--- config.mk ---
export PLATFORM = ihp-sg13g2
export DESIGN_NAME = vga_timing_gen
export DESIGN_NICKNAME = d
export VERILOG_FILES = /design/src/rtl/vga_timing_gen.sv
export SDC_FILE = /design/constraint.sdc
export NUM_CORES = 1
export LEC_CHECK = 0
export BUFFER_PORTS_ARGS = -buffer_cell sg13g2_buf_1
export CAP_MARGIN = 15
export CELL_PAD_IN_SITES_DETAIL_PLACEMENT = 1
export CELL_PAD_IN_SITES_GLOBAL_PLACEMENT = 1
export CORE_MARGIN = 25
export CORE_UTILIZATION = 46
export CTS_CLUSTER_DIAMETER = 100
export DETAILED_ROUTE_END_ITERATION = 6
export PLACE_DENSITY = 0.92
export SLEW_MARGIN = 20
export SYNTH_ARGS = -nofsm -noshare
export SYNTH_HDL_FRONTEND = slang
export SYNTH_SLANG_ARGS = --single-unit
--- constraint.sdc ---
create_clock -name clk -period 2.6 [get_ports clk]
set_clock_uncertainty 0.1 [all_clocks]
set_input_delay 0.65 -clock clk [delete_from_list [all_inputs] [get_ports clk]]
set_output_delay 0.65 -clock clk [all_outputs]
set_load 0.02 [all_outputs]
--- src/rtl/vga_timing_gen.sv ---
// vga_timing_gen -- VGA raster timing for 1440x900@60 (geometry is parameterised).
//
// Scans h_cnt/v_cnt over the full raster, publishing them as draw_x/draw_y to the
// drawing controller together with undelayed pix_active, frame_start and frame_done.
// hsync, vsync and blanked RGB are delayed by PIPE_DEPTH cycles so they line up with
// the colour the controller returns for each coordinate.
//
// Ports:
//   clk, rst            pixel clock; synchronous active-high reset
//   r_in, g_in, b_in    4-bit colour from the drawing controller
//   draw_x, draw_y      current raster position (includes blanking)
//   pix_active          current position is inside the visible area
//   frame_start         1-cycle pulse at (0,0)
//   frame_done          1-cycle pulse at (H_TOTAL-1, V_ACTIVE-1)
//   hsync, vsync        sync outputs, PIPE_DEPTH cycles after their coordinate
//   r_out, g_out, b_out colour to the DAC, forced to 0 during blanking
//
// Optional build macro TEST_PATTERN_EN: ignore r/g/b_in and drive eight vertical
// colour bars derived from the delayed x coordinate.

module vga_timing_gen #(
  parameter int H_ACTIVE   = 1440,
  parameter int H_FP       = 80,
  parameter int H_SYNC     = 152,
  parameter int H_BP       = 232,
  parameter int V_ACTIVE   = 900,
  parameter int V_FP       = 3,
  parameter int V_SYNC     = 6,
  parameter int V_BP       = 25,
  parameter int H_POL      = 0,
  parameter int V_POL      = 1,
  parameter int PIPE_DEPTH = 2
) (
  input  logic        clk,
  input  logic        rst,
  input  logic [3:0]  r_in,
  input  logic [3:0]  g_in,
  input  logic [3:0]  b_in,
  output logic [10:0] draw_x,
  output logic [9:0]  draw_y,
  output logic        pix_active,
  output logic        frame_start,
  output logic        frame_done,
  output logic        hsync,
  output logic        vsync,
  output logic [3:0]  r_out,
  output logic [3:0]  g_out,
  output logic [3:0]  b_out
);

  localparam int H_TOTAL = H_ACTIVE + H_FP + H_SYNC + H_BP;
  localparam int V_TOTAL = V_ACTIVE + V_FP + V_SYNC + V_BP;

  localparam logic [10:0] H_LAST     = 11'(H_TOTAL - 1);
  localparam logic [10:0] H_ACT_END  = 11'(H_ACTIVE);
  localparam logic [10:0] H_SYNC_BEG = 11'(H_ACTIVE + H_FP);
  localparam logic [10:0] H_SYNC_END = 11'(H_ACTIVE + H_FP + H_SYNC);

  localparam logic [9:0] V_LAST      = 10'(V_TOTAL - 1);
  localparam logic [9:0] V_ACT_END   = 10'(V_ACTIVE);
  localparam logic [9:0] V_ACT_LAST  = 10'(V_ACTIVE - 1);
  localparam logic [9:0] V_FP_LAST   = 10'(V_ACTIVE + V_FP - 1);
  localparam logic [9:0] V_SYNC_LAST = 10'(V_ACTIVE + V_FP + V_SYNC - 1);

  localparam logic H_ON = (H_POL != 0);
  localparam logic V_ON = (V_POL != 0);

  // Tap feeding the colour register: the stage one cycle before the output stage.
  localparam int LEAD = (PIPE_DEPTH > 1) ? PIPE_DEPTH - 2 : 0;

  typedef enum logic [1:0] {V_ACT, V_FRONT, V_SYNCS, V_BACK} v_state_t;

  v_state_t v_state, v_state_nxt;

  logic [10:0] h_cnt;
  logic [9:0]  v_cnt;
  logic        running;
  logic        h_wrap;
  logic        hs_raw;
  logic        vs_raw;

  logic [PIPE_DEPTH-1:0] hs_q;
  logic [PIPE_DEPTH-1:0] vs_q;
  logic [PIPE_DEPTH-1:0] act_q;

  // running holds the counters at 0,0 for the first cycle after reset so that
  // coordinate (0,0) is issued with pix_active and frame_start asserted.
  always_ff @(posedge clk) begin
    if (rst) begin
      running <= 1'b0;
      h_cnt   <= '0;
      v_cnt   <= '0;
      v_state <= V_ACT;
    end else begin
      running <= 1'b1;
      v_state <= v_state_nxt;
      if (running) begin
        if (h_wrap) begin
          h_cnt <= '0;
          v_cnt <= (v_cnt == V_LAST) ? '0 : v_cnt + 10'd1;
        end else begin
          h_cnt <= h_cnt + 11'd1;
        end
      end
    end
  end

  assign h_wrap = running && (h_cnt == H_LAST);

  always_comb begin
    v_state_nxt = v_state;
    if (h_wrap) begin
      unique case (v_state)
        V_ACT:   if (v_cnt == V_ACT_LAST)  v_state_nxt = V_FRONT;
        V_FRONT: if (v_cnt == V_FP_LAST)   v_state_nxt = V_SYNCS;
        V_SYNCS: if (v_cnt == V_SYNC_LAST) v_state_nxt = V_BACK;
        V_BACK:  if (v_cnt == V_LAST)      v_state_nxt = V_ACT;
        default: v_state_nxt = V_ACT;
      endcase
    end
  end

  assign draw_x      = h_cnt;
  assign draw_y      = v_cnt;
  assign pix_active  = running && (h_cnt < H_ACT_END) && (v_cnt < V_ACT_END);
  assign frame_start = running && (h_cnt == '0) && (v_cnt == '0);
  assign frame_done  = running && (h_cnt == H_LAST) && (v_cnt == V_ACT_LAST);

  // Sync pipeline carries "in sync" flags; polarity is applied at the output.
  assign hs_raw = (h_cnt >= H_SYNC_BEG) && (h_cnt < H_SYNC_END);
  assign vs_raw = (v_state == V_SYNCS);

  always_ff @(posedge clk) begin
    if (rst) begin
      hs_q  <= '0;
      vs_q  <= '0;
      act_q <= '0;
    end else begin
      hs_q[0]  <= hs_raw;
      vs_q[0]  <= vs_raw;
      act_q[0] <= pix_active;
      for (int unsigned i = 1; i < PIPE_DEPTH; i++) begin
        hs_q[i]  <= hs_q[i-1];
        vs_q[i]  <= vs_q[i-1];
        act_q[i] <= act_q[i-1];
      end
    end
  end

  assign hsync = hs_q[PIPE_DEPTH-1] ? H_ON : ~H_ON;
  assign vsync = vs_q[PIPE_DEPTH-1] ? V_ON : ~V_ON;

`ifdef TEST_PATTERN_EN
  localparam int BAR_W = H_ACTIVE / 8;

  logic [PIPE_DEPTH-1:0][10:0] x_q;
  logic [2:0]  bar_idx;
  logic [11:0] bar_rgb;
  logic        unused_rgb_in;

  assign unused_rgb_in = ^{r_in, g_in, b_in};

  always_ff @(posedge clk) begin
    if (rst) begin
      x_q <= '0;
    end else begin
      x_q[0] <= h_cnt;
      for (int unsigned i = 1; i < PIPE_DEPTH; i++) begin
        x_q[i] <= x_q[i-1];
      end
    end
  end

  // Bar index 0..7 maps to FFF, FF0, 0FF, 0F0, F0F, F00, 00F, 000:
  // red off for bars 2,3,6,7; green off for 4..7; blue off for odd bars.
  always_comb begin
    bar_idx = '0;
    for (int unsigned i = 1; i < 8; i++) begin
      if (x_q[PIPE_DEPTH-1] >= 11'(i * BAR_W)) bar_idx = 3'(i);
    end
    bar_rgb = {{4{~bar_idx[1]}}, {4{~bar_idx[2]}}, {4{~bar_idx[0]}}};
  end

  assign {r_out, g_out, b_out} = act_q[PIPE_DEPTH-1] ? bar_rgb : '0;
`else
  logic        act_lead;
  logic [11:0] rgb_q;

  // Colour is captured on the edge that ends cycle t+PIPE_DEPTH-1, so the
  // register is qualified by the blanking flag one stage ahead of the output.
  assign act_lead = (PIPE_DEPTH > 1) ? act_q[LEAD] : pix_active;

  always_ff @(posedge clk) begin
    if (rst) begin
      rgb_q <= '0;
    end else begin
      rgb_q <= act_lead ? {r_in, g_in, b_in} : '0;
    end
  end

  assign {r_out, g_out, b_out} = rgb_q;
`endif

endmodule

==> results of run 1 <==
[registers in the layout, indices dropped and copies added, names as in the netlist]
signal	flops
act_q	1
draw_x	11
draw_y	10
hs_q	2
rgb_q	12
running	1
v_state	2
vs_q	2
[logic make-up (layout without fill, tap and decap cells)]
group | after synthesis | after routing | synth area share, %
mux | 1 | 1 | 0.487
flops | 41 | 41 | 53.9
other cells | 1 | 41 | 0.195
buf+inv | 19 | 87 | 4.04
simple gates | 124 | 124 | 30.9
xor+xnor | 11 | 11 | 4.28
compound gates | 23 | 23 | 6.27
[synth_stat cells, types with 5 or more instances]
master / number / share of area, %
nor4_1: 7 / 2.0
nand4_1: 5 / 1.5
and2_1: 16 / 3.9
a21oi_1: 9 / 2.2
nor3_1: 15 / 3.6
xnor2_1: 7 / 2.7
or2_1: 6 / 1.5
dfrbpq_1: 41 / 54
nand2_1: 14 / 2.7
o21ai_1: 6 / 1.5
nand3_1: 14 / 3.4
inv_1: 12 / 1.8
nand2b_1: 6 / 1.5
nor2_1: 18 / 3.5
nor2b_1: 10 / 2.4
[metal layers]
metal / vias to the layer above / track usage, % / share of wire, %
Metal2: 805 / 17.4 / 58
Metal1: 964 / - / -
Metal4: 0 / 0 / 1.9
Metal5: - / 0 / 0
Metal3: 31 / 8.86 / 40
[report_power, final]
part	internal (uW)	total, uW	switching, uW
registers	861	865	4.39
logic	12.7	41.0	28.3
clock network	135	291	155
[metrics by stage]
stage                     cell area [um^2]  hold slack [ns]  power (uW)  utilization [%]
after CTS                             4530            0.172        1200             58.4
after global routing                  4530            0.177        1240             58.4
after floorplan                       4020            0.146         900                -
after detailed placement              4360            0.151         916             56.2
final                                 4530            0.173        1200             58.4
after global placement                4360            0.148         915             56.2
[worst max-delay path, stage by stage, from the launching register on]
cell and delay (ns):
dfrbpq_1 0.26, nand2b_1 0.12, nor3_2 0.24, nand3_1 0.28, nor4_1 0.17, buf_1 0.17
[final cells by class]
class                   instances  share of cell area [%]
multi-input cells             159                    34.5
inverters                      12                    1.44
repair buffers                 59                    9.45
clock inverters                 7                   0.841
flip-flops and latches         41                    44.3
tie cells                      41                    6.57
clock buffers                   9                    2.88
[worst min-delay path by stage]
stage	slack [ns]	cells past startpoint	endpoint
final	0.17	1	hs_q[1]
after detailed placement	0.15	1	vs_q[1]
after global placement	0.15	1	hs_q[1]
after CTS	0.17	1	hs_q[1]
after floorplan	0.15	1	hs_q[1]
after global routing	0.18	1	hs_q[1]
==> flow_summary.json, run 1 <==
{
  "drv_fanout": 0,
  "cp-endpoint": "frame_done",
  "synth_seq_cells": 41,
  "htreeDepth": 3,
  "numCtsBuffers": 9,
  "wl_per_cell_um": 26.6,
  "ys.warnings.count": 1,
  "std_cell_rows": 23,
  "avgSynthCellArea_um2": 16.9,
  "end_kind": "output port",
  "grt_pass1_vias": 1941,
  "start_util_pct": 48.0,
  "clk_latency_ns": 0.23,
  "min_from": "hs_q[0]",
  "final_cells": 328,
  "hold_viol_final": 0,
  "final_cell_mix": "59 x buf_1, 41 x dfrbpq_1, 41 x tiehi",
  "port_buffers": 51,
  "final_nets": 337,
  "die_area_mm2": 0.0196,
  "setup_ws_ns": 0.376,
  "grt_max_degree": 9,
  "die_x_um": 140,
  "post-route-period-util_pct": 85.5,
  "track_usage_pct": 6.31,
  "post_cts_resized": 0,
  "syn-cell-area_mm2": 0.00373,
  "synth_ff_type": "dfrbpq_1",
  "yosysUniqueCellTypes": 31,
  "slew_violations": 0,
  "final.setup.tns_ns": 0,
  "rsz0062_at_grt": "no",
  "cp_max_fo": 7,
  "p_leak_uw": 0.178,
  "crit_start": "draw_x[10]",
  "finalSetupViolations": 0,
  "start_kind": "flip-flop",
  "seq_area_mm2": 0.00201,
  "mostFrequentLayoutCell": "buf_1",
  "period_needed_ns": 2.22,
  "r2r-start": "draw_y[8]",
  "dp.cells": 312,
  "fmax_ghz": 0.450,
  "routed_wl_um": 8740,
  "io_pins": 52,
  "cts.sinks": 41,
  "pre_cts_ws_ns": 0.652,
  "nFillCells": 556,
  "critPathKind": "reg -> out",
  "drv_cap": 0,
  "timing.rr.end": "v_state[1]",
  "power.density_mw_per_mm2": 264,
  "worst_slew_pin_slew_ns": 0.319,
  "layout-drive-gt1-share_pct": 3.66,
  "grt_pass1_wl_um": 13500,
  "die_h_um": 140,
  "core_mm2": 0.00776,
  "drt_iter0_drc": 110,
  "status": "completed",
  "relSlewSlack_pct": 87.3,
  "multi_input_area_mm2": 0.00156,
  "finalWeightedCongestion": 0.523,
  "crit_required_ns": 1.85,
  "metal4_wirelength_um": 166,
  "drc": 0,
  "postCtsSetupBuffers": 0,
  "ir_worst_vdd_mv": 1.72,
  "drtAntennaViolNets": 0,
  "postCtsHoldBufs": 0,
  "ys_seq_area_share_pct": 53.9,
  "crit_arrival_ns": 1.47,
  "hpwl_um": 6930,
  "tritoncts": "built",
  "antenna_found_initial": 0,
  "antennaDiodeCount": 0,
  "dr.pass1.iters": 4,
  "grt_overflow": 0,
  "cts_buffer_depth": 2,
  "r2r_slack_ns": 1.06,
  "synthCells": 220,
  "hp-class": "reg -> reg",
  "cts_root_buf": "buf_4",
  "viasPerCell": 5.49,
  "syn2layout_area_growth_pct": 21.5,
  "dr_wl_metal3_um": 3540,
  "r2r_cells": 5,
  "well_tap_count": 0,
  "vias": 1800,
  "clk_pin_slew_ns": 0.05,
  "wl_metal2_um": 5040
}
Power figures use the tool's default switching activity.
==> inputs of run 2 (changes only) <==
- clock period: 2.6 -> 2.86 ns (I/O delays scaled with it)
==> run 2 against run 1 <==
Non-clock buffer count is the same. Sequential power fell by 9.0%. Critical path type unchanged. Setup slack improved by 0.18 ns. Clock power down 11%. Count of clock-buffer cells in the layout unchanged. Critical path depth unchanged.
==> flow_summary.json, run 2 (synthesis results as in run 1) <==
{
  "crit_arrival_ns": 1.49,
  "pwr-share-clk_pct": 23.9,
  "wl_per_cell_um": 26.3,
  "cts.sinks": 41,
  "p_sw_uw": 165,
  "well_tap_count": 0,
  "power.density_mw_per_mm2": 239,
  "routed_wl_um": 8630,
  "post_cts_resized": 0,
  "htreeDepth": 3,
  "finalWeightedCongestion": 0.523,
  "holdWs_ns": 0.164,
  "die_x_um": 140,
  "cp-endpoint": "frame_done",
  "largest_reg_flops": 12,
  "top_register": "rgb_q",
  "crit_start": "draw_x[10]",
  "final_cell_mix": "59 x buf_1, 41 x dfrbpq_1, 41 x tiehi",
  "finalSetupViolations": 0,
  "clk_latency_ns": 0.23,
  "drv_cap": 0,
  "dr.pass1.iters": 4,
  "ir_worst_vdd_mv": 1.50,
  "viasPerCell": 5.63,
  "drt_iter0_drc": 132,
  "slew_violations": 0,
  "r2r_slack_ns": 1.33,
  "totalPowerFinal_uw": 1080,
  "tritoncts": "built",
  "antennaDiodeCount": 0,
  "seq_power_share_pct": 72.7,
  "setup_ws_ns": 0.560,
  "period_needed_ns": 2.30,
  "fmax_ghz": 0.435,
  "placed_area_mm2": 0.00436,
  "cts_buffer_depth": 2,
  "track_usage_pct": 6.24,
  "syn2layout_area_growth_pct": 21.5,
  "antenna_found_initial": 0,
  "grt_max_degree": 9,
  "layout-drive-gt1-share_pct": 3.66,
  "drc": 0,
  "crit_required_ns": 2.05,
  "r2r_cells": 5,
  "start_util_pct": 48.0,
  "drtAntennaViolNets": 0,
  "die_area_mm2": 0.0196,
  "p_sw_share_pct": 15.2,
  "end_kind": "output port",
  "fin_area_mm2": 0.00453,
  "intPower_uw": 917,
  "mostFrequentLayoutCell": "buf_1",
  "hold_viol_final": 0,
  "grt_overflow": 0,
  "hpwl_um": 6920,
  "rsz0062_at_grt": "no",
  "core_mm2": 0.00776,
  "grt_pass1_vias": 1909,
  "hp-class": "reg -> reg",
  "std_cell_rows": 23,
  "drv_fanout": 0,
  "r2r-start": "draw_y[8]",
  "min_from": "vs_q[0]",
  "comb_power_share_pct": 3.4,
  "timing.rr.end": "v_state[1]",
  "io_pins": 52,
  "port_buffers": 51,
  "critPathKind": "reg -> out",
  "status": "completed",
  "pre_cts_ws_ns": 0.829,
  "relSlewSlack_pct": 87.1,
  "numCtsBuffers": 9,
  "cts_root_buf": "buf_4",
  "worst_slew_pin_slew_ns": 0.325,
  "grt_pass1_wl_um": 13300,
  "start_kind": "flip-flop",
  "die_h_um": 140,
  "final_nets": 337,
  "clk_pin_slew_ns": 0.05,
  "postCtsSetupBuffers": 0,
  "vias": 1846,
  "postCtsHoldBufs": 0,
  "post-route-period-util_pct": 80.4,
  "p_leak_uw": 0.178,
  "cp_max_fo": 7,
  "final.setup.tns_ns": 0
}
-- run 2: final cells by class --
type | count | area [um^2]
Inverter | 12 | 65.3
Clock inverter | 7 | 38.1
Tie cell | 41 | 298
Timing Repair Buffer | 59 | 428
Clock buffer | 9 | 131
Multi-Input combinational cell | 159 | 1560
Fill cell | 561 | 3230
Sequential cell | 41 | 2010
-- run 2: worst min path at each step --
stage                     depth (start not counted)       to
final                                             1  vs_q[1]
after global routing                              1  vs_q[1]
after CTS                                         1  vs_q[1]
after detailed placement                          1  vs_q[1]
after global placement                            1  hs_q[1]
after floorplan                                   1  hs_q[1]
-- run 2: layer usage --
metal | GRT usage [%] | up-vias | wire length (um)
Metal1 | - | 963 | -
Metal2 | 17.5 | 841 | 4960
Metal3 | 8.56 | 40 | 3460
Metal4 | 0 | 2 | 194
Metal5 | 0 | - | 7
-- run 2: through the flow --
stage                     utilization [%]  cells
after floorplan                         -    260
after global placement               56.2    312
after detailed placement             56.2    312
final                                58.4    328
after global routing                 58.4    328
after CTS                            58.4    328
-- run 2: critical path, cell delays in order (launching register included) --
cell,delay (ns)
dfrbpq_1,0.25
nand2b_1,0.12
nor3_2,0.24
nand3_1,0.26
nor4_1,0.21
buf_1,0.18
-- run 2: power by group through the flow --
stage,Clock (uW),Combinational [uW],Sequential (uW)
2_1_floorplan,0,18.1,800
3_3_place_gp,0,35.5,796
5_1_grt,295,41.8,786
3_5_place_dp,0,36.1,797
4_1_cts,270,36.4,786
6_report,259,36.6,787
==> inputs of run 3 (changes only) <==
- CORE_UTILIZATION: 46 -> 38
- PLACE_DENSITY: 0.92 -> 0.81
- clock period: 2.86 -> 1.9 ns (I/O delays scaled with it)
==> run 3 against run 2 <==
Routed wire length is 2.8% lower. Via count shrank 2.8%. Register-to-register slack got worse by 0.88 ns. Critical endpoint is now pix_active. Largest cell class unchanged. Largest power group unchanged.
==> flow_summary.json, run 3 (synthesis results as in run 1) <==
{
  "top_register": "rgb_q",
  "crit_start": "draw_y[6]",
  "htreeDepth": 3,
  "drv_fanout": 0,
  "p_leak_uw": 0.277,
  "relSlewSlack_pct": 88.2,
  "nFillCells": 679,
  "core_mm2": 0.00930,
  "finalSetupViolations": 0,
  "final_nets": 342,
  "postCtsHoldBufs": 0,
  "std_cell_rows": 25,
  "antennaDiodeCount": 0,
  "mostFrequentLayoutCell": "buf_1",
  "io_pins": 52,
  "status": "completed",
  "port_buffers": 51,
  "drv_cap": 0,
  "cts_root_buf": "buf_4",
  "r2r_cells": 6,
  "layout-drive-gt1-share_pct": 4.50,
  "setup_ws_ns": 0.0944,
  "dr.pass1.iters": 4,
  "start_kind": "flip-flop",
  "tritoncts": "built",
  "final.setup.tns_ns": 0,
  "r2r-start": "running",
  "drt_iter0_drc": 77,
  "min_from": "vs_q[0]",
  "antenna_found_initial": 0,
  "multi_input_area_mm2": 0.00156,
  "power.density_mw_per_mm2": 356,
  "grt_pass1_wl_um": 13000,
  "hp-class": "reg -> reg",
  "final_cell_mix": "63 x buf_1, 41 x tiehi, 39 x dfrbpq_1",
  "end_kind": "output port",
  "grt_pass1_vias": 1919,
  "post-route-period-util_pct": 95.0,
  "vias": 1794,
  "critPathKind": "reg -> out",
  "cp_max_fo": 5,
  "hold_viol_final": 0,
  "pre_cts_ws_ns": 0.278,
  "grt_overflow": 0,
  "well_tap_count": 0,
  "clk_latency_ns": 0.23,
  "clk_pin_slew_ns": 0.05,
  "viasPerCell": 5.39,
  "fmax_ghz": 0.554,
  "die_area_mm2": 0.0222,
  "finalWeightedCongestion": 0.519,
  "worst_slew_pin_slew_ns": 0.296,
  "grt_max_degree": 9,
  "cts_buffer_depth": 2,
  "start_util_pct": 40.1,
  "cts.sinks": 41,
  "routed_wl_um": 8390,
  "hold_path_depth": 1,
  "die_x_um": 149,
  "largest_reg_flops": 12,
  "drtAntennaViolNets": 0,
  "die_h_um": 149,
  "numCtsBuffers": 9,
  "ir_worst_vdd_mv": 2.88,
  "track_usage_pct": 5.36,
  "seq_area_mm2": 0.00201,
  "slew_violations": 0,
  "period_needed_ns": 1.81,
  "wl_per_cell_um": 25.2,
  "rsz0062_at_grt": "no",
  "crit_required_ns": 1.32,
  "crit_arrival_ns": 1.23,
  "drc": 0,
  "syn2layout_area_growth_pct": 22.6,
  "hpwl_um": 6760
}
-- run 3: changes by cell type in the layout (fill, tap and decap cells not counted), sizes merged --
cell	before	now
buf	68	73
-- run 3: critical path, cell delays in order (launching register included) --
cell	delay, ns
dfrbpq_1	0.23
or2_1	0.15
or4_1	0.24
a221oi_1	0.21
buf_1	0.18
-- run 3: per-layer routing --
layer / vias to the layer above / wire length (um) / share of wire (%) / track usage (%)
Metal1: 973 / - / - / -
Metal2: 801 / 4550 / 54 / 13.4
Metal3: 20 / 3610 / 43 / 8.23
Metal4: 0 / 226 / 2.7 / 0.439
Metal5: - / 0 / 0 / 0
-- run 3: stage by stage --
| step | utilization [%] | cells | instance area [um^2] | hold slack, ns | total power (uW) |
|---|---|---|---|---|---|
| after floorplan | - | 260 | 4020 | 0.146 | 1230 |
| after global placement | 47.1 | 315 | 4380 | 0.149 | 1250 |
| after detailed placement | 47.1 | 315 | 4380 | 0.149 | 1260 |
| after CTS | 49.0 | 331 | 4550 | 0.164 | 1640 |
| after global routing | 49.2 | 333 | 4570 | 0.176 | 1690 |
| final | 49.2 | 333 | 4570 | 0.161 | 1630 |
-- run 3: worst paths after layout --
path / slack [ns] / end
setup / recovery: 0.09 / pix_active
hold / removal: 0.16 / vs_q[1]
setup reg to reg: 0.45 / draw_y[7]
hold reg to reg: 0.16 / vs_q[1]
-- run 3: area by class of cell --
cell class              count  area share (%)
flip-flops and latches     41            44.0
multi-input cells         159            34.2
repair buffers             64            10.2
tie cells                  41            6.51
clock buffers               9            2.86
inverters                  12            1.43
clock inverters             7           0.833
-- run 3: power breakdown --
part,internal (uW),switching [uW]
sequential,1180,6.04
combinational,17.7,37.7
clock,185,202
-- run 3: repair_timing --
item | CTS | global route
setup endpoints to repair | 0 | 1
setup buffers | 0 | 2
gates resized for setup | 0 | 3
